File: src/rtl/mem_port_arbiter_if.sv
`default_nettype none
// ============================================================================
//  Module      : mem_port_arbiter_if
//  Description : Bundle of the fetch, data and memory-port signals around the
//                memory port arbiter.
//                  i_*  fetch requester (req/addr in, rdata/ack out)
//                  d_*  data requester  (req/wr/addr/wdata/wstrb in,
//                                        rdata/ack out)
//                  m_*  memory port     (req/wr/addr/wdata/wstrb out,
//                                        rdata/ack in)
//                  busy arbiter not idle
//                The slave modport is the arbiter's view; the master modport
//                is the view of the datapath plus memory around it.
//  Revision    : 1.0 - initial release
// ============================================================================
interface mem_port_arbiter_if #(
    parameter int ADDR_W = 32,
    parameter int DATA_W = 32
);
    localparam int STRB_W = DATA_W / 8;

    logic              i_req;
    logic [ADDR_W-1:0] i_addr;
    logic [DATA_W-1:0] i_rdata;
    logic              i_ack;

    logic              d_req;
    logic              d_wr;
    logic [ADDR_W-1:0] d_addr;
    logic [DATA_W-1:0] d_wdata;
    logic [STRB_W-1:0] d_wstrb;
    logic [DATA_W-1:0] d_rdata;
    logic              d_ack;

    logic              m_req;
    logic              m_wr;
    logic [ADDR_W-1:0] m_addr;
    logic [DATA_W-1:0] m_wdata;
    logic [STRB_W-1:0] m_wstrb;
    logic [DATA_W-1:0] m_rdata;
    logic              m_ack;

    logic              busy;

    modport slave (
        input  i_req, i_addr,
        output i_rdata, i_ack,
        input  d_req, d_wr, d_addr, d_wdata, d_wstrb,
        output d_rdata, d_ack,
        output m_req, m_wr, m_addr, m_wdata, m_wstrb,
        input  m_rdata, m_ack,
        output busy
    );

    modport master (
        output i_req, i_addr,
        input  i_rdata, i_ack,
        output d_req, d_wr, d_addr, d_wdata, d_wstrb,
        input  d_rdata, d_ack,
        input  m_req, m_wr, m_addr, m_wdata, m_wstrb,
        output m_rdata, m_ack,
        input  busy
    );
endinterface
`default_nettype wire

File: src/rtl/mem_port_arbiter.sv
`default_nettype none
// ============================================================================
//  Module      : mem_port_arbiter
//  Description : Shares one memory port between instruction fetch and the
//                data (load/store) stage. A granted request is latched onto
//                the port and held until the memory acknowledges it; the
//                requester then sees a one-cycle ack with registered read
//                data. Data wins ties, but a streak counter forces a pending
//                fetch through after MAX_D_STREAK consecutive data grants.
//  Ports       : clk  - clock, rising edge
//                rst  - synchronous active-high reset
//                bus  - mem_port_arbiter_if.slave (fetch, data, memory, busy)
//  Revision    : 1.0 - initial release
// ============================================================================
module mem_port_arbiter #(
    parameter int ADDR_W       = 32,
    parameter int DATA_W       = 32,
    parameter int MAX_D_STREAK = 4
) (
    input  logic                clk,
    input  logic                rst,
    mem_port_arbiter_if.slave   bus
);

    localparam int STREAK_W = $clog2(MAX_D_STREAK + 1);
    localparam logic [STREAK_W-1:0] c_streak_max = STREAK_W'(MAX_D_STREAK);

    localparam logic [1:0] c_st_idle = 2'd0;
    localparam logic [1:0] c_st_inst = 2'd1;
    localparam logic [1:0] c_st_data = 2'd2;
    localparam logic [1:0] c_st_done = 2'd3;

    logic [1:0]          state;
    logic [1:0]          state_next;
    logic [STREAK_W-1:0] streak;
    logic                sel_data;     // winner of the access in flight
    logic                grant_inst;
    logic                grant_data;

    // ------------------------------------------------------------------
    // Arbitration decode; only acted on in IDLE.
    // ------------------------------------------------------------------
    always_comb begin
        grant_inst = bus.i_req && (!bus.d_req || (streak == c_streak_max));
        grant_data = bus.d_req && !grant_inst;
    end

    // ------------------------------------------------------------------
    // State register
    // ------------------------------------------------------------------
    always_ff @(posedge clk) begin
        if (rst) begin
            state <= c_st_idle;
        end else begin
            state <= state_next;
        end
    end

    // ------------------------------------------------------------------
    // Next-state logic
    // ------------------------------------------------------------------
    always_comb begin
        state_next = state;
        case (state)
            c_st_idle: begin
                if (grant_inst) begin
                    state_next = c_st_inst;
                end else if (grant_data) begin
                    state_next = c_st_data;
                end
            end
            c_st_inst,
            c_st_data: begin
                if (bus.m_ack) begin
                    state_next = c_st_done;
                end
            end
            c_st_done: begin
                state_next = c_st_idle;
            end
            default: begin
                state_next = c_st_idle;
            end
        endcase
    end

    // ------------------------------------------------------------------
    // Outputs decoded from state (and the registered winner) only, so no
    // input reaches an output combinationally.
    // ------------------------------------------------------------------
    always_comb begin
        bus.m_req = (state == c_st_inst) || (state == c_st_data);
        bus.i_ack = (state == c_st_done) && !sel_data;
        bus.d_ack = (state == c_st_done) && sel_data;
        bus.busy  = (state != c_st_idle);
    end

    // ------------------------------------------------------------------
    // Port latch, read-data capture and streak counter
    // ------------------------------------------------------------------
    always_ff @(posedge clk) begin
        if (rst) begin
            bus.m_wr    <= 1'b0;
            bus.m_addr  <= '0;
            bus.m_wdata <= '0;
            bus.m_wstrb <= '0;
            bus.i_rdata <= '0;
            bus.d_rdata <= '0;
            streak      <= '0;
            sel_data    <= 1'b0;
        end else begin
            case (state)
                c_st_idle: begin
                    if (grant_inst) begin
                        bus.m_wr    <= 1'b0;
                        bus.m_addr  <= bus.i_addr;
                        bus.m_wstrb <= '0;
                        sel_data    <= 1'b0;
                        streak      <= '0;
                    end else if (grant_data) begin
                        bus.m_wr    <= bus.d_wr;
                        bus.m_addr  <= bus.d_addr;
                        bus.m_wdata <= bus.d_wdata;
                        bus.m_wstrb <= bus.d_wstrb;
                        sel_data    <= 1'b1;
                        // Only a data grant that overtook a waiting fetch
                        // counts toward the starvation bound.
                        if (bus.i_req) begin
                            streak <= (streak == c_streak_max) ? streak
                                                               : streak + 1'b1;
                        end else begin
                            streak <= '0;
                        end
                    end
                end
                c_st_inst: begin
                    if (bus.m_ack) begin
                        bus.i_rdata <= bus.m_rdata;
                    end
                end
                c_st_data: begin
                    // Stores leave the load-data register untouched.
                    if (bus.m_ack && !bus.m_wr) begin
                        bus.d_rdata <= bus.m_rdata;
                    end
                end
                default: begin
                end
            endcase
        end
    end

endmodule
`default_nettype wire

File: src/flat_wrapper.sv
// flat-port wrapper written by rule: the top's interface ports become plain ports
module mem_port_arbiter_flat 
#(
    parameter int ADDR_W       = 32,
    parameter int DATA_W       = 32,
    parameter int MAX_D_STREAK = 4
)
  (clk, rst, bus_i_req, bus_i_addr, bus_i_rdata, bus_i_ack, bus_d_req, bus_d_wr, bus_d_addr, bus_d_wdata, bus_d_wstrb, bus_d_rdata, bus_d_ack, bus_m_req, bus_m_wr, bus_m_addr, bus_m_wdata, bus_m_wstrb, bus_m_rdata, bus_m_ack, bus_busy);
  mem_port_arbiter_if #(.ADDR_W(ADDR_W), .DATA_W(DATA_W)) bus_i ();
  input  logic clk;
  input  logic rst;
  input wire logic [$bits(bus_i.i_req)-1:0] bus_i_req;
  input wire logic [$bits(bus_i.i_addr)-1:0] bus_i_addr;
  output wire logic [$bits(bus_i.i_rdata)-1:0] bus_i_rdata;
  output wire logic [$bits(bus_i.i_ack)-1:0] bus_i_ack;
  input wire logic [$bits(bus_i.d_req)-1:0] bus_d_req;
  input wire logic [$bits(bus_i.d_wr)-1:0] bus_d_wr;
  input wire logic [$bits(bus_i.d_addr)-1:0] bus_d_addr;
  input wire logic [$bits(bus_i.d_wdata)-1:0] bus_d_wdata;
  input wire logic [$bits(bus_i.d_wstrb)-1:0] bus_d_wstrb;
  output wire logic [$bits(bus_i.d_rdata)-1:0] bus_d_rdata;
  output wire logic [$bits(bus_i.d_ack)-1:0] bus_d_ack;
  output wire logic [$bits(bus_i.m_req)-1:0] bus_m_req;
  output wire logic [$bits(bus_i.m_wr)-1:0] bus_m_wr;
  output wire logic [$bits(bus_i.m_addr)-1:0] bus_m_addr;
  output wire logic [$bits(bus_i.m_wdata)-1:0] bus_m_wdata;
  output wire logic [$bits(bus_i.m_wstrb)-1:0] bus_m_wstrb;
  input wire logic [$bits(bus_i.m_rdata)-1:0] bus_m_rdata;
  input wire logic [$bits(bus_i.m_ack)-1:0] bus_m_ack;
  output wire logic [$bits(bus_i.busy)-1:0] bus_busy;
  assign bus_i.i_req = bus_i_req;
  assign bus_i.i_addr = bus_i_addr;
  assign bus_i_rdata = bus_i.i_rdata;
  assign bus_i_ack = bus_i.i_ack;
  assign bus_i.d_req = bus_d_req;
  assign bus_i.d_wr = bus_d_wr;
  assign bus_i.d_addr = bus_d_addr;
  assign bus_i.d_wdata = bus_d_wdata;
  assign bus_i.d_wstrb = bus_d_wstrb;
  assign bus_d_rdata = bus_i.d_rdata;
  assign bus_d_ack = bus_i.d_ack;
  assign bus_m_req = bus_i.m_req;
  assign bus_m_wr = bus_i.m_wr;
  assign bus_m_addr = bus_i.m_addr;
  assign bus_m_wdata = bus_i.m_wdata;
  assign bus_m_wstrb = bus_i.m_wstrb;
  assign bus_i.m_rdata = bus_m_rdata;
  assign bus_i.m_ack = bus_m_ack;
  assign bus_busy = bus_i.busy;
  mem_port_arbiter #(.ADDR_W(ADDR_W), .DATA_W(DATA_W), .MAX_D_STREAK(MAX_D_STREAK)) u_core (.clk(clk), .rst(rst), .bus(bus_i));
endmodule
File: config.mk
export PLATFORM = ihp-sg13g2
export DESIGN_NAME = mem_port_arbiter_flat
export DESIGN_NICKNAME = d
export VERILOG_FILES = /design/src/rtl/mem_port_arbiter_if.sv /design/src/rtl/mem_port_arbiter.sv /design/src/flat_wrapper.sv
export SDC_FILE = /design/constraint.sdc
export NUM_CORES = 1
export LEC_CHECK = 0
export CORE_AREA = 17 17 217 220
export DETAILED_ROUTE_END_ITERATION = 10
export DIE_AREA = 0 0 234 237
export DONT_BUFFER_PORTS = 1
export GPL_TIMING_DRIVEN = 0
export PLACE_DENSITY = 0.49
export SYNTH_ARGS = -nofsm -noshare
export SYNTH_HDL_FRONTEND = slang
export SYNTH_SLANG_ARGS = --single-unit
File: constraint.sdc
create_clock -name clk -period 1.1 [get_ports clk]
set_input_delay 0.055 -clock clk [delete_from_list [all_inputs] [get_ports clk]]
set_output_delay 0.055 -clock clk [all_outputs]
set_load 0.01 [all_outputs]
File: ihp-sg13g2_excerpts/config.mk
# From ihp-sg13g2/config.mk (excerpt)
# A value set with ?= is a default, which the design's own settings replace.
export DONT_USE_CELLS += \
sg13g2_lgcp_1 \
sg13g2_sighold \
sg13g2_slgcp_1 \
sg13g2_dfrbp_2
export MIN_ROUTING_LAYER    ?= Metal2
export MAX_ROUTING_LAYER    ?= Metal5
File: ihp-sg13g2_excerpts/tech.lef
# From ihp-sg13g2/lef/sg13g2_tech.lef (excerpt)
LAYER Metal2
  TYPE ROUTING ;
  DIRECTION VERTICAL ;
  PITCH 0.48 ;
  WIDTH 0.20 ;
END Metal2
LAYER Metal3
  TYPE ROUTING ;
  DIRECTION HORIZONTAL ;
  PITCH 0.42 ;
  WIDTH 0.20 ;
END Metal3
LAYER Metal4
  TYPE ROUTING ;
  DIRECTION VERTICAL ;
  PITCH 0.48 ;
  WIDTH 0.20 ;
END Metal4
LAYER Metal5
  TYPE ROUTING ;
  DIRECTION HORIZONTAL ;
  PITCH 0.42 ;
  WIDTH 0.20 ;
END Metal5
# From ihp-sg13g2/lef/sg13g2_stdcell.lef (excerpt)
SITE CoreSite
  CLASS CORE ;
  SIZE 0.48 BY 3.78 ;
END CoreSite
File: ihp-sg13g2_excerpts/setRC.tcl
# From ihp-sg13g2/setRC.tcl (excerpt)
# kohm/um and pF/um, for estimates until the routed wires are extracted.
set_layer_rc -layer Metal2 -resistance 2.53519E-03 -capacitance 1.69121E-04
set_layer_rc -layer Metal3 -resistance 1.54329E-03 -capacitance 1.82832E-04
set_layer_rc -layer Metal4 -resistance 6.31424E-04 -capacitance 1.66454E-04
set_layer_rc -layer Metal5 -resistance 6.84051E-04 -capacitance 8.57431E-05
set_wire_rc -signal -resistance 2.07259E-03 -capacitance 1.73072E-04
set_wire_rc -clock -resistance 2.48603E-03 -capacitance 1.44812E-04
File: ihp-sg13g2_excerpts/cells.lib
/* An excerpt, not the whole library; the values are those that the flow read. Cells: for some kinds
   of gate, the type with the most total area after synthesis of the first run. It also covers part
   of the worst setup path after synthesis of the first run. Some of that path's arcs have their
   delay table, with only the index points near the path's slews and loads. Further tables are
   examples, with their first few index points only. Everything else is left out. */
/* ihp-sg13g2/lib/sg13g2_stdcell_typ_1p20V_25C.lib */
library (sg13g2_stdcell_typ_1p20V_25C) {
  delay_model : table_lookup;
  capacitive_load_unit (1,pf);
  leakage_power_unit : "1pW";
  time_unit : "1ns";
  voltage_unit : "1V";
  nom_temperature : 25;
  nom_voltage : 1.2;
  operating_conditions (sg13g2_stdcell_typ_1p20V_25C) {
    process : 1;
    temperature : 25;
    voltage : 1.2;
  }
  lu_table_template (TIMING_DELAY_7x7ds1) {
    variable_1 : input_net_transition;
    variable_2 : total_output_net_capacitance;
  }
  power_lut_template (passive_POWER_7x1ds1) {
    variable_1 : input_transition_time;
  }
  cell (sg13g2_a21oi_1) {
    area : 9.072;
    cell_leakage_power : 114.477;
    pin (Y) {
      direction : "output";
      function : "!((A1*A2)+B1)";
    }
    pin (A1) {
      direction : "input";
      capacitance : 0.00301392;
    }
    pin (A2) {
      direction : "input";
      capacitance : 0.00304949;
    }
    pin (B1) {
      direction : "input";
      capacitance : 0.00287829;
    }
  }
  cell (sg13g2_and2_1) {
    area : 9.072;
    pin (X) {
      direction : "output";
      function : "(A*B)";
      timing () {
        related_pin : "B";
        timing_sense : positive_unate;
        timing_type : combinational;
        cell_rise (TIMING_DELAY_7x7ds1) {
          index_1 ("0.0966, 0.174");
          index_2 ("0.001, 0.0234, 0.039");
          values ( \
            "0.101782, 0.171414, 0.21506", \
            "0.12286, 0.19369, 0.237393" \
          );
        }
      }
    }
    pin (A) {
      direction : "input";
      capacitance : 0.00254256;
    }
    pin (B) {
      direction : "input";
      capacitance : 0.00253612;
    }
  }
  cell (sg13g2_buf_8) {
    area : 23.5872;
    cell_leakage_power : 692.69;
    pin (X) {
      direction : "output";
      function : "A";
      timing () {
        related_pin : "A";
        timing_sense : positive_unate;
        timing_type : combinational;
        cell_rise (TIMING_DELAY_7x7ds1) {
          index_1 ("0.0186, 0.0966, 0.174");
          index_2 ("0.001, 0.1872, 0.312");
          values ( \
            "0.0558704, 0.128711, 0.172578", \
            "0.0936785, 0.167695, 0.211413", \
            "0.118276, 0.194256, 0.23788" \
          );
        }
      }
    }
    pin (A) {
      direction : "input";
      capacitance : 0.00856578;
    }
  }
  cell (sg13g2_dfrbpq_1) {
    area : 48.9888;
    cell_leakage_power : 510.516;
    pin (Q) {
      direction : "output";
      function : "IQ";
    }
    pin (CLK) {
      direction : "input";
      capacitance : 0.00276968;
      internal_power () {
        rise_power (passive_POWER_7x1ds1) {
          index_1 ("0.0186, 0.0966");
          values ( \
            "0.0110468, 0.0106605" \
          );
        }
      }
    }
    pin (D) {
      direction : "input";
      capacitance : 0.00141962;
    }
    pin (RESET_B) {
      direction : "input";
      capacitance : 0.00508666;
    }
    ff (IQ,IQN) {
      clear : "RESET_B'";
      clocked_on : "CLK";
      next_state : "D";
    }
  }
  cell (sg13g2_nand2_1) {
    area : 7.2576;
    cell_leakage_power : 81.2456;
    pin (Y) {
      direction : "output";
      function : "!(A*B)";
    }
    pin (A) {
      direction : "input";
      capacitance : 0.00288593;
    }
    pin (B) {
      direction : "input";
      capacitance : 0.00297812;
    }
  }
  cell (sg13g2_nand4_1) {
    area : 10.8864;
    pin (Y) {
      direction : "output";
      function : "!(A*B*C*D)";
      timing () {
        related_pin : "D";
        timing_sense : negative_unate;
        timing_type : combinational;
        cell_fall (TIMING_DELAY_7x7ds1) {
          index_1 ("0.0186, 0.0966");
          index_2 ("0.001, 0.0234");
          values ( \
            "0.0829563, 0.26089", \
            "0.108794, 0.289985" \
          );
        }
      }
    }
    pin (A) {
      direction : "input";
      capacitance : 0.00287103;
    }
    pin (B) {
      direction : "input";
      capacitance : 0.00301034;
    }
    pin (C) {
      direction : "input";
      capacitance : 0.00302907;
    }
    pin (D) {
      direction : "input";
      capacitance : 0.00299934;
    }
  }
  cell (sg13g2_nor2_2) {
    area : 10.8864;
    pin (Y) {
      direction : "output";
      function : "!(A+B)";
      timing () {
        related_pin : "A";
        timing_sense : negative_unate;
        timing_type : combinational;
        cell_rise (TIMING_DELAY_7x7ds1) {
          index_1 ("0.0186, 0.0966");
          index_2 ("0.0234, 0.039");
          values ( \
            "0.106203, 0.15156", \
            "0.136898, 0.183051" \
          );
        }
      }
    }
    pin (A) {
      direction : "input";
      capacitance : 0.00580332;
    }
    pin (B) {
      direction : "input";
      capacitance : 0.00560432;
    }
  }
  cell (sg13g2_o21ai_1) {
    area : 9.072;
    cell_leakage_power : 126.64;
    pin (Y) {
      direction : "output";
      function : "!((A1+A2)*B1)";
    }
    pin (A1) {
      direction : "input";
      capacitance : 0.00337155;
    }
    pin (A2) {
      direction : "input";
      capacitance : 0.0033406;
    }
    pin (B1) {
      direction : "input";
      capacitance : 0.00320963;
    }
  }
}
# == Yosys cells after proc, flatten, opt, wreduce, memory -nomap -nowiden ==
# Index checks and enable logic that the tools add are counted.
# word_totals
reg_bits,139
in_bits,138
out_inout_bits,137
wordCells,55
# op_classes
addsub,1
n_eq_ne,7
n_mux,16
bitwise,1
n_reduce_logical,21
# ops
operator,count
$mux W32,2
$mux W3,4
$mux W4,2
$reduce_and A2 Y1,4
$mux W2,3
$pmux W2 S3,1
$reduce_and A3 Y1,2
$logic_and A1 B1 Y1,5
$eq A2 B2 Y1 const B,2
$logic_not A1 Y1,4
$mux W1,4
$reduce_bool A2 Y1,2
$add A3 B1 Y3 const B,1
$eq A3 B3 Y1 const B,1
$ne A3 B1 Y1 const B,1
$ne A3 B2 Y1 const B,1
$eq A2 B1 Y1 const B,1
$logic_not A2 Y1,1
$logic_or A1 B1 Y1,2
$ne A2 B2 Y1 const B,1
$reduce_or A2 Y1,1
$not A1 Y1,1

# == Longest topological paths before layout ==
# Gate-level depths: netlist of the first run.
# logic_depth
word_depth,8
depth_mapped,7
ltp_nobuf,4

# == Worst setup path after synthesis of the first run ==
# OpenSTA, ideal clock, no wires.
# synth_timing
path_kind,reg2reg
from,register u_core.state[1]
to,register u_core.streak[2]
setup_time_ns,0.138
arrival_ns,0.817
required_ns,0.962
slack_ns,0.145
path_stages_with_launch,7
path_buffers,2
period_less_slack_ns,0.955
cell_sequence,dfrbpq_1 buf_8 nor2_2 and2_1 buf_8 nand4_1 a221oi_1
# synth_via
elab_chain_cells,2
# synth_rtl
item,line,source
from (decl),mem_port_arbiter.sv:33,logic [1:0] state;
from (signal assigned),mem_port_arbiter.sv:53,state <= c_st_idle;
from (signal assigned),mem_port_arbiter.sv:55,state <= state_next;
$logic_not A2 Y1,mem_port_arbiter.sv:112,case (state)
$reduce_and A3 Y1 (no source line),-,
to (signal assigned),mem_port_arbiter.sv:129,streak <= (streak == c_streak_max) ? streak
to (decl),mem_port_arbiter.sv:35,logic [STREAK_W-1:0] streak;
# Every way passes these cells.
# A chain may end at the register's enable or synchronous reset.

# == Final worst setup path of the first run ==
# layout_timing
from,register u_core.state[1]
to,"register, netlist name u_core.bus.m_wdata[8]"
# layout_via
elab_chain_cells,2
# layout_rtl
item,line
$logic_not A2 Y1,mem_port_arbiter.sv:112
$reduce_and A3 Y1 (no source line),-
# Every way passes these cells.

# == The excerpt's cells in the synthesized netlist of the first run ==
# synth_cell_usage
lib_cell,count,area_um2
dfrbpq_1,139,6809.4
a21oi_1,139,1261.0
nand2_1,168,1219.3
buf_8,16,377.4
o21ai_1,33,299.4
and2_1,3,27.2
nand4_1,2,21.8
nor2_2,1,10.9
types not in the excerpt (18),185,1810.8
all cells,686,11837.1

# == Cell delays on the worst setup path before layout of the first run ==
# OpenSTA, ideal clock, no wires.
# synth_launch
path_kind,reg2reg
launch_clk_at_ns,0.0000
# synth_path_arcs
lib_cell,arc,edge_in_out,input_slew_ns,fanout,load_cap_pF,arc_delay_ns,out_arrival_ns
dfrbpq_1,CLK to Q,rise to fall,0.0000,1,0.0084,0.1635,0.1635
buf_8,A to X,fall to fall,0.0358,6,0.0232,0.0791,0.2426
nor2_2,A to Y,fall to rise,0.0248,7,0.0236,0.1091,0.3517
and2_1,B to X,rise to rise,0.1140,1,0.0087,0.1306,0.4822
buf_8,A to X,rise to rise,0.0502,7,0.0386,0.0860,0.5682
nand4_1,D to Y,rise to fall,0.0338,1,0.0030,0.1036,0.6718
a221oi_1,A2 to Y,fall to rise,0.0784,1,0.0014,0.1455,0.8173
# synth_path_end
arrival_ns,0.8173
required_ns,0.9619
slack_ns,0.1446

==> reports/qor.txt, run 1 <==
syn_area_per_cell: 17.3 um2
final worst-path cycle share: 0.981
first-pass GRT wire length: 51,400 um
Metal3 wire len: 16,000 um
PwrDens: 859 nW/um2
pre-CTS WS: -0.392 ns
Placer Congestion: 0.552
min-delay worst type: in2reg
max-fanout violation count: 1
initial antenna violation count: 0
1st-iter DRT viols: 325
Tap Cells: 0
Synth Register Bits: 139
share of cells above drive strength 1: 0.161
drt pass-1 iters: 4
crit path launch type: flop
Critical Path End Type: flop
Ant. Diodes: 0
Ports: 275
Worst-Margin Slew: 0.299 ns
routed length per instance: 32.4 um
cell area after layout: 18,300 um2
clock skew: 0.00736 ns
dpl cells: 878
vias in the first global route: 6,479
non-filler cells, final: 1,099
yosys warns: 1
initial core utilization: 0.296
Final Hold Viols: 0
Setup Crit Path Kind: reg2reg
final setup vio count: 0
WP buf/inv: 4
fin util: 0.458
routed length on Metal2: 18,700 um
total track usage: 0.0842
CP max stage cell: dfrbpq_2
max cap viols: 0
mapped cell area: 11,800 um2
CTS tree: built
area delta synth->final: 54.8%
sequential fraction of the synthesis area: 0.575
routed vias/inst: 5.66
CP top delay family: buffers and inverters
Pleak: 1520 nW
total gr overflow: 0
DR vias: 6,217
FF-to-FF setup slack: 0.02 ns
routed wire length: 35,700 um
worst path cell trace: nor2_2 -> buf_8 -> and2_1 -> buf_8 -> buf_16 -> buf_16 -> nand3_1 -> a21oi_1
unrepaired setup endpoints after global routing: true
post-layout net count: 1,228
setup ws final: 0.0204 ns
num rows: 53
DRC violations left: 0
Fillers: 2,314
most frequent cells in the layout: 168 x nand2_1, 139 x tiehi, 138 x dlygate4sd3_1
die width: 234 um
IO buf count: 0
Max Clock Freq: 926 MHz
Core ar.: 40,000 um2
outcome: complete, but fails checks
Peak VDD IR: 0.0443 V
Post-DRT Antenna Nets: 0
Max stage delay on crit path: 0.20 ns
clock latency on the worst-skew pair: 0.37 ns
Clock Sinks: 139
Metal4 wire len: 900 um
Yosys cell types: 26
CTS Root Cell: buf_8
most common cell after layout, fill and taps aside: nand2_1
TritonCTS Buffers: 49
crit path max fanout: 8
Arr. time, crit path: 1.31 ns
Clock Tree Buf Depth: 3
Crit path required time: 1.33 ns
fin crit period: 1.08 ns
Mapped Cells: 686
Slew headroom: 0.881
Worst-path clk slew: 0.03 ns
failing checks: fanout limit
die area: 55,500 um2
Die H: 237 um
HPWL after DPL: 26,600 um
H-tree depth: 5
Slew Viols, Final: 0
total chip power: 15.7 mW
largest net degree at the start of global routing: 17
Placement Cell Area: 13,200 um2
==> worst min-delay path, cell delays in order <==
cell and delay, ns:
buf_1 0.07, buf_1 0.11, buf_1 0.12, a21oi_1 0.04
==> what timing repair did <==
item / CTS / global route
setup buffers: 15 / 11
gates resized for setup: 86 / 71
setup endpoints to repair: 119 / 117
endpoints found under the hold margin: 138 / 0
hold buffers: 138 / 0
pin swaps: 28 / 72
==> registers in the layout, summed over array words and instances, names as in the netlist <==
| register | count |
|---|---|
| u_core.bus.d_rdata | 32 |
| u_core.bus.i_rdata | 32 |
| u_core.bus.m_addr | 32 |
| u_core.bus.m_wdata | 32 |
| u_core.bus.m_wstrb | 4 |
| u_core.streak | 3 |
| u_core.state | 2 |
| u_core.bus.m_wr | 1 |
| u_core.sel_data | 1 |
==> power by group <==
group	internal, mW	switching (mW)
clock network	4.34	1.92
logic	1.05	0.809
registers	7.34	0.281
==> routing by layer <==
layer	vias to the layer above	GRT usage	part of all wire
Metal4	0	0.00246	0.025
Metal1	3135	-	-
Metal3	115	0.136	0.45
Metal5	-	0	0
Metal2	2967	0.206	0.53
==> Yosys cell counts <==
cell	n	share of area
nand4_1	2	0.0018
o21ai_1	33	0.025
nand2b_1	2	0.0015
buf_8	16	0.032
nor2b_2	3	0.0032
inv_1	37	0.017
dfrbpq_1	139	0.58
tiehi	1	0.00061
nand2b_2	1	0.0012
nor3_2	1	0.0014
a21o_2	1	0.0012
a221oi_1	34	0.042
nor2b_1	2	0.0015
or3_1	1	0.0011
buf_4	15	0.018
a21oi_1	139	0.11
and2_1	3	0.0023
nand3_1	40	0.031
and3_1	1	0.0011
nand2_1	168	0.10
buf_1	22	0.013
xor2_1	2	0.0025
nor2_2	1	0.00092
buf_2	13	0.010
nand2_2	3	0.0028
nor2_1	6	0.0037
==> logic make-up after synthesis <==
kind of cell           count (synthesis)  synth area share
AND/OR/NAND/NOR                      234             0.156
other                                  1          0.000613
XOR/XNOR                               2           0.00245
buffers and inverters                103            0.0907
AO/OA/AOI/OAI                        207             0.175
flip-flops                           139             0.575
==> per-stage QoR <==
| step | hold slack (ns) | setup TNS, ns |
|---|---|---|
| floorplan | 0.161 | 0 |
| global placement | 0.164 | -0.726 |
| detailed placement | 0.166 | -21.71 |
| CTS | 0.0513 | -0.0657 |
| global route | 0.0999 | -0.740 |
| finish | 0.0691 | 0 |
==> cell type report <==
class	count	area [um2]	area share
timing repair buffer	218	3650	0.199
inverter	37	201	0.0110
sequential	139	6820	0.372
multi-input combinational	443	4070	0.222
tie	139	1010	0.0551
clock buffer	49	1500	0.0821
buffer	63	1010	0.0553
clock inverter	11	59.9	0.00327
==> final timing paths <==
kind	from	depth (start not counted)	end
max	u_core.state[1]$_SDFFE_PP0P_	8	u_core.bus.m_wdata[8]$_SDFFE_PP0P_
min	rst	4	u_core.bus.d_rdata[21]$_SDFFE_PP0P_
max reg2reg	u_core.state[1]$_SDFFE_PP0P_	8	u_core.bus.m_wdata[8]$_SDFFE_PP0P_
min reg2reg	u_core.streak[2]$_SDFFE_PP0P_	2	u_core.streak[2]$_SDFFE_PP0P_
Power figures use the tool's default switching activity.
==> run 2, diff against run 1 <==
CORE_AREA = 17 17 275 175   (was 17 17 217 220)
DIE_AREA = 0 0 292 192   (was 0 0 234 237)
==> run 2 against run 1 <==
  * The run ends with fanout limit, setup timing unresolved
  * Critical path depth decreased by 1
  * Via count fell by 2.7%
  * Clock-buffer cell count is the same
  * Sequential power about the same
==> reports/qor.txt, run 2 (synthesis gave the netlist of run 1 again) <==
clock skew: 0.00509 ns
Peak VDD IR: 0.0370 V
Slew Viols, Final: 0
Hold Path Depth: 4
Ant. Diodes: 0
Slew headroom: 0.891
most common cell after layout, fill and taps aside: nand2_1
grt Metal2 use: 0.190
Pleak: 1510 nW
Max Clock Freq: 904 MHz
final worst-path cycle share: 1.01
Worst-path clk slew: 0.03 ns
first-pass GRT wire length: 50,900 um
H-tree depth: 5
dpl cells: 878
share of cells above drive strength 1: 0.156
non-filler cells, final: 1,096
outcome: complete, but fails checks
setup ws final: -0.00585 ns
crit path max fanout: 8
largest net degree at the start of global routing: 17
num rows: 41
Core ar.: 39,900 um2
Final Hold Viols: 0
routed vias/inst: 5.52
CTS Root Cell: buf_8
CP max stage cell: dfrbpq_2
Clock Sinks: 139
total track usage: 0.0817
cell area after layout: 18,000 um2
Tap Cells: 0
Worst-Margin Slew: 0.274 ns
pre-CTS WS: -0.366 ns
CTS tree: built
logic depth of the worst path, buffers included: 7
Crit path required time: 1.31 ns
Setup Crit Path Kind: reg2reg
vias in the first global route: 6,558
most frequent cells in the layout: 163 x nand2_1, 139 x tiehi, 138 x dlygate4sd3_1
IO buf count: 0
Die H: 192 um
routed length per instance: 31.9 um
fin crit period: 1.11 ns
WP buf/inv: 3
Placement Cell Area: 13,200 um2
initial core utilization: 0.297
Top Usage Layer GRT: Metal2
Post-DRT Antenna Nets: 0
setup TNS: -0.00585 ns
die area: 56,100 um2
final setup vio count: 1
drt pass-1 iters: 4
fin util: 0.453
Fillers: 2,376
min-delay worst type: in2reg
initial antenna violation count: 0
Ports: 275
Max stage delay on crit path: 0.18 ns
Clock Tree Buf Depth: 3
GRT Metal3 Usage: 0.141
unrepaired setup endpoints after global routing: true
CP top delay family: compound AO/OA/AOI/OAI gates
TritonCTS Buffers: 49
Reg2Reg Depth: 7
die width: 292 um
Arr. time, crit path: 1.32 ns
Critical Path End Type: flop
DRC violations left: 0
Metal4 Track Usage GR: 0.00171
Placer Congestion: 0.557
HPWL after DPL: 26,200 um
1st-iter DRT viols: 262
PwrDens: 861 nW/um2
crit path launch type: flop
max cap viols: 0
max-fanout violation count: 1
DR vias: 6,050
worst path cell trace: nor2b_2 -> a21o_2 -> buf_8 -> buf_16 -> buf_16 -> a21oi_2 -> a221oi_1
cell with the most instances on the worst path: buf_16
area delta synth->final: 52.4%
clock latency on the worst-skew pair: 0.37 ns
total gr overflow: 0
routed wire length: 34,900 um
post-layout net count: 1,225
failing checks: fanout limit, setup timing
==> run 2: final cells by class <==
class / count / area (um2) / area share
Tie cell: 139 / 1010 / 0.0559
Multi-Input combinational cell: 443 / 4060 / 0.225
Clock inverter: 11 / 59.9 / 0.00332
Timing Repair Buffer: 216 / 3470 / 0.192
Clock buffer: 49 / 1500 / 0.0834
Buffer: 62 / 920 / 0.0510
Sequential cell: 139 / 6820 / 0.378
Inverter: 37 / 203 / 0.0113
==> run 2: final timing paths <==
check	end	slack, ns	start
max reg2reg	u_core.bus.m_addr[5]$_SDFFE_PP0P_	-0.006	u_core.streak[2]$_SDFFE_PP0P_
min	u_core.bus.i_rdata[0]$_SDFFE_PP0P_	0.03	bus_m_ack
min reg2reg	u_core.bus.d_rdata[19]$_SDFFE_PP0P_	0.33	u_core.bus.d_rdata[19]$_SDFFE_PP0P_
max	u_core.bus.m_addr[5]$_SDFFE_PP0P_	-0.006	u_core.streak[2]$_SDFFE_PP0P_
==> run 2: worst min-delay path: cells and delay by family <==
| kind | cells | cell delay, ns |
|---|---|---|
| simple gates | 2 | 0.13 |
| buf+inv | 1 | 0.13 |
| compound gates | 1 | 0.05 |
==> run 2: through the flow <==
step,hold slack (ns),power [mW]
2_1_floorplan,0.161,8.32
3_3_place_gp,0.163,8.64
3_5_place_dp,0.164,8.72
4_1_cts,0.00668,15.6
5_1_grt,0.0417,16.1
6_report,0.0307,15.5
==> run 2: power breakdown <==
part	total, mW	internal, mW	switching [mW]
registers	7.61	7.34	0.274
logic	1.68	0.916	0.764
clock network	6.25	4.34	1.91
total	15.5	12.6	2.95
==> run 2: timing repair <==
| item | in CTS | in global routing |
|---|---|---|
| setup buffers | 10 | 14 |
| hold buffers | 138 | 0 |
| hold endpoints to repair | 138 | 0 |
| pin swaps | 21 | 54 |
| endpoints found under the setup margin | 120 | 115 |
| resized for setup | 92 | 53 |
==> run 2: metal layers <==
layer   up-vias  routed length [um]
Metal3      101               16500
Metal5        -                   7
Metal1     3124                   -
Metal2     2823               17900
Metal4        2                 550
==> run 3, diff against run 2 <==
RECOVER_POWER = 100   (was default)
TNS_END_PERCENT = 1   (was default)
==> run 3 against run 2 <==
  * The run ends with fanout limit unresolved
  * Largest cell class unchanged
  * Largest power group unchanged
  * Sequential cell count unchanged
  * Setup slack better by 0.0064 ns
  * Design area fell by 0.73%
  * Clock-buffer cell count unchanged
  * Combinational power about the same
==> reports/qor.txt, run 3 (synthesis gave the netlist of run 1 again) <==
Pleak: 1520 nW
Slew headroom: 0.891
Die H: 192 um
H-tree depth: 5
dpl cells: 878
outcome: complete, but fails checks
logic depth of the worst path, buffers included: 7
num rows: 41
Tap Cells: 0
Setup Crit Path Kind: reg2reg
Clock Tree Buf Depth: 3
Ports: 275
Post-DRT Antenna Nets: 0
clock latency on the worst-skew pair: 0.37 ns
Hold Path Depth: 4
HP Start: bus_m_ack
initial core utilization: 0.297
largest net degree at the start of global routing: 17
first-pass GRT wire length: 50,500 um
post-layout net count: 1,212
1st-iter DRT viols: 236
DR vias: 6,008
CTS tree: built
most common cell after layout, fill and taps aside: nand2_1
initial antenna violation count: 0
HPWL after DPL: 26,200 um
most frequent cells in the layout: 161 x nand2_1, 139 x tiehi, 137 x dlygate4sd3_1
Clock Sinks: 139
Crit path required time: 1.31 ns
final worst-path cycle share: 1.00
DRC violations left: 0
Core ar.: 39,900 um2
non-filler cells, final: 1,083
fin crit period: 1.10 ns
min-delay worst type: in2reg
die width: 292 um
FF-to-FF setup slack: 0.0005 ns
CTS Root Cell: buf_8
drt pass-1 iters: 4
PwrDens: 867 nW/um2
WP buf/inv: 3
Critical Path End Type: flop
crit path launch type: flop
R2R Path End: u_core.bus.m_addr[5]$_SDFFE_PP0P_
Arr. time, crit path: 1.31 ns
routed vias/inst: 5.55
area delta synth->final: 51.3%
final setup vio count: 0
share of cells above drive strength 1: 0.158
total track usage: 0.0811
failing checks: fanout limit
TritonCTS Buffers: 49
total gr overflow: 0
Worst-Margin Slew: 0.274 ns
Critical R2R Launch: u_core.streak[2]$_SDFFE_PP0P_
CP max stage cell: dfrbpq_2
CP top delay family: compound AO/OA/AOI/OAI gates
Max stage delay on crit path: 0.18 ns
worst path cell trace: nor2b_2 -> a21o_2 -> buf_8 -> buf_16 -> buf_16 -> a21oi_2 -> a221oi_1
Final Hold Viols: 0
routed length per instance: 32.2 um
Worst-path clk slew: 0.03 ns
Max Clock Freq: 910 MHz
max cap viols: 0
clock skew: 0.00452 ns
fin util: 0.449
Ant. Diodes: 0
crit path max fanout: 8
vias in the first global route: 6,522
routed wire length: 34,800 um
max-fanout violation count: 1
Slew Viols, Final: 0
Reg2Reg Depth: 7
Placer Congestion: 0.557
Worst Hold Endpoint: u_core.bus.i_rdata[0]$_SDFFE_PP0P_
Peak VDD IR: 0.0370 V
unrepaired setup endpoints after global routing: true
die area: 56,100 um2
cell with the most instances on the worst path: buf_16
IO buf count: 0
## run 3: changes by cell type in the layout (fill, tap and decap cells not counted), moves of 2 or more
cell | previous run | this run
buf_4 | 27 | 29
nand2_1 | 163 | 161
buf_8 | 62 | 64
buf_2 | 16 | 13
buf_1 | 57 | 46
buf_16 | 27 | 25
nand2_2 | 8 | 10
## run 3: area by class of cell
class	count	area, um2
Fill cell	2373	22000
Sequential cell	139	6820
Multi-Input combinational cell	443	4070
Timing Repair Buffer	202	3360
Clock buffer	49	1500
Tie cell	139	1010
Buffer	63	887
Inverter	37	203
Clock inverter	11	59.9
## run 3: metal layers
layer   track usage  wire (um)
Metal2        0.188      17800
Metal3        0.140      16400
Metal4      0.00171        656
Metal5            0          0
## run 3: worst max-delay path by stage
| stage | from | end |
|---|---|---|
| 6_report | u_core.streak[2]$_SDFFE_PP0P_ | u_core.bus.m_addr[5]$_SDFFE_PP0P_ |
| 5_1_grt | u_core.streak[2]$_SDFFE_PP0P_ | u_core.bus.m_addr[5]$_SDFFE_PP0P_ |
| 4_1_cts | u_core.state[0]$_SDFFE_PP0P_ | u_core.bus.d_rdata[8]$_SDFFE_PP0P_ |
| 3_3_place_gp | u_core.state[0]$_SDFFE_PP0P_ | u_core.bus.d_rdata[8]$_SDFFE_PP0P_ |
| 3_5_place_dp | u_core.streak[1]$_SDFFE_PP0P_ | u_core.bus.m_addr[13]$_SDFFE_PP0P_ |
| 2_1_floorplan | u_core.state[1]$_SDFFE_PP0P_ | u_core.streak[2]$_SDFFE_PP0P_ |
## run 3: power breakdown
| part | total (mW) | switching, mW | internal [mW] |
|---|---|---|---|
| Sequential | 7.62 | 0.276 | 7.34 |
| Combinational | 1.67 | 0.760 | 0.908 |
| Clock | 6.25 | 1.91 | 4.34 |
## run 3: what timing repair did
item | 4_1_cts | 5_1_grt
cloned | 0 | 0
endpoints found under the hold margin | 138 | 7
setup buffers | 6 | 5
setup endpoints to repair | 120 | 114
gates resized for setup | 86 | 62
pin swaps | 19 | 39
hold buffers | 135 | 2
## run 3: tightest hold or removal path: cells and delay by family
family	cells	cell delay (ns)
and+or+nand+nor	2	0.13
AOI/OAI and AO/OA	1	0.05
buffers and inverters	1	0.12
## run 3: metrics by stage
stage	instance area (um2)	TNS [ns]	setup WS (ns)	power (mW)	hold slack (ns)
global placement	12800	-1.51	-0.0808	8.64	0.163
global route	17900	-2.58	-0.0680	16.1	0.0419
CTS	17500	-0.0542	-0.0169	15.5	-0.238
detailed placement	13200	-23.43	-0.366	8.72	0.164
floorplan	12800	0	0.145	8.32	0.161
finish	17900	0	0.000528	15.5	0.0258
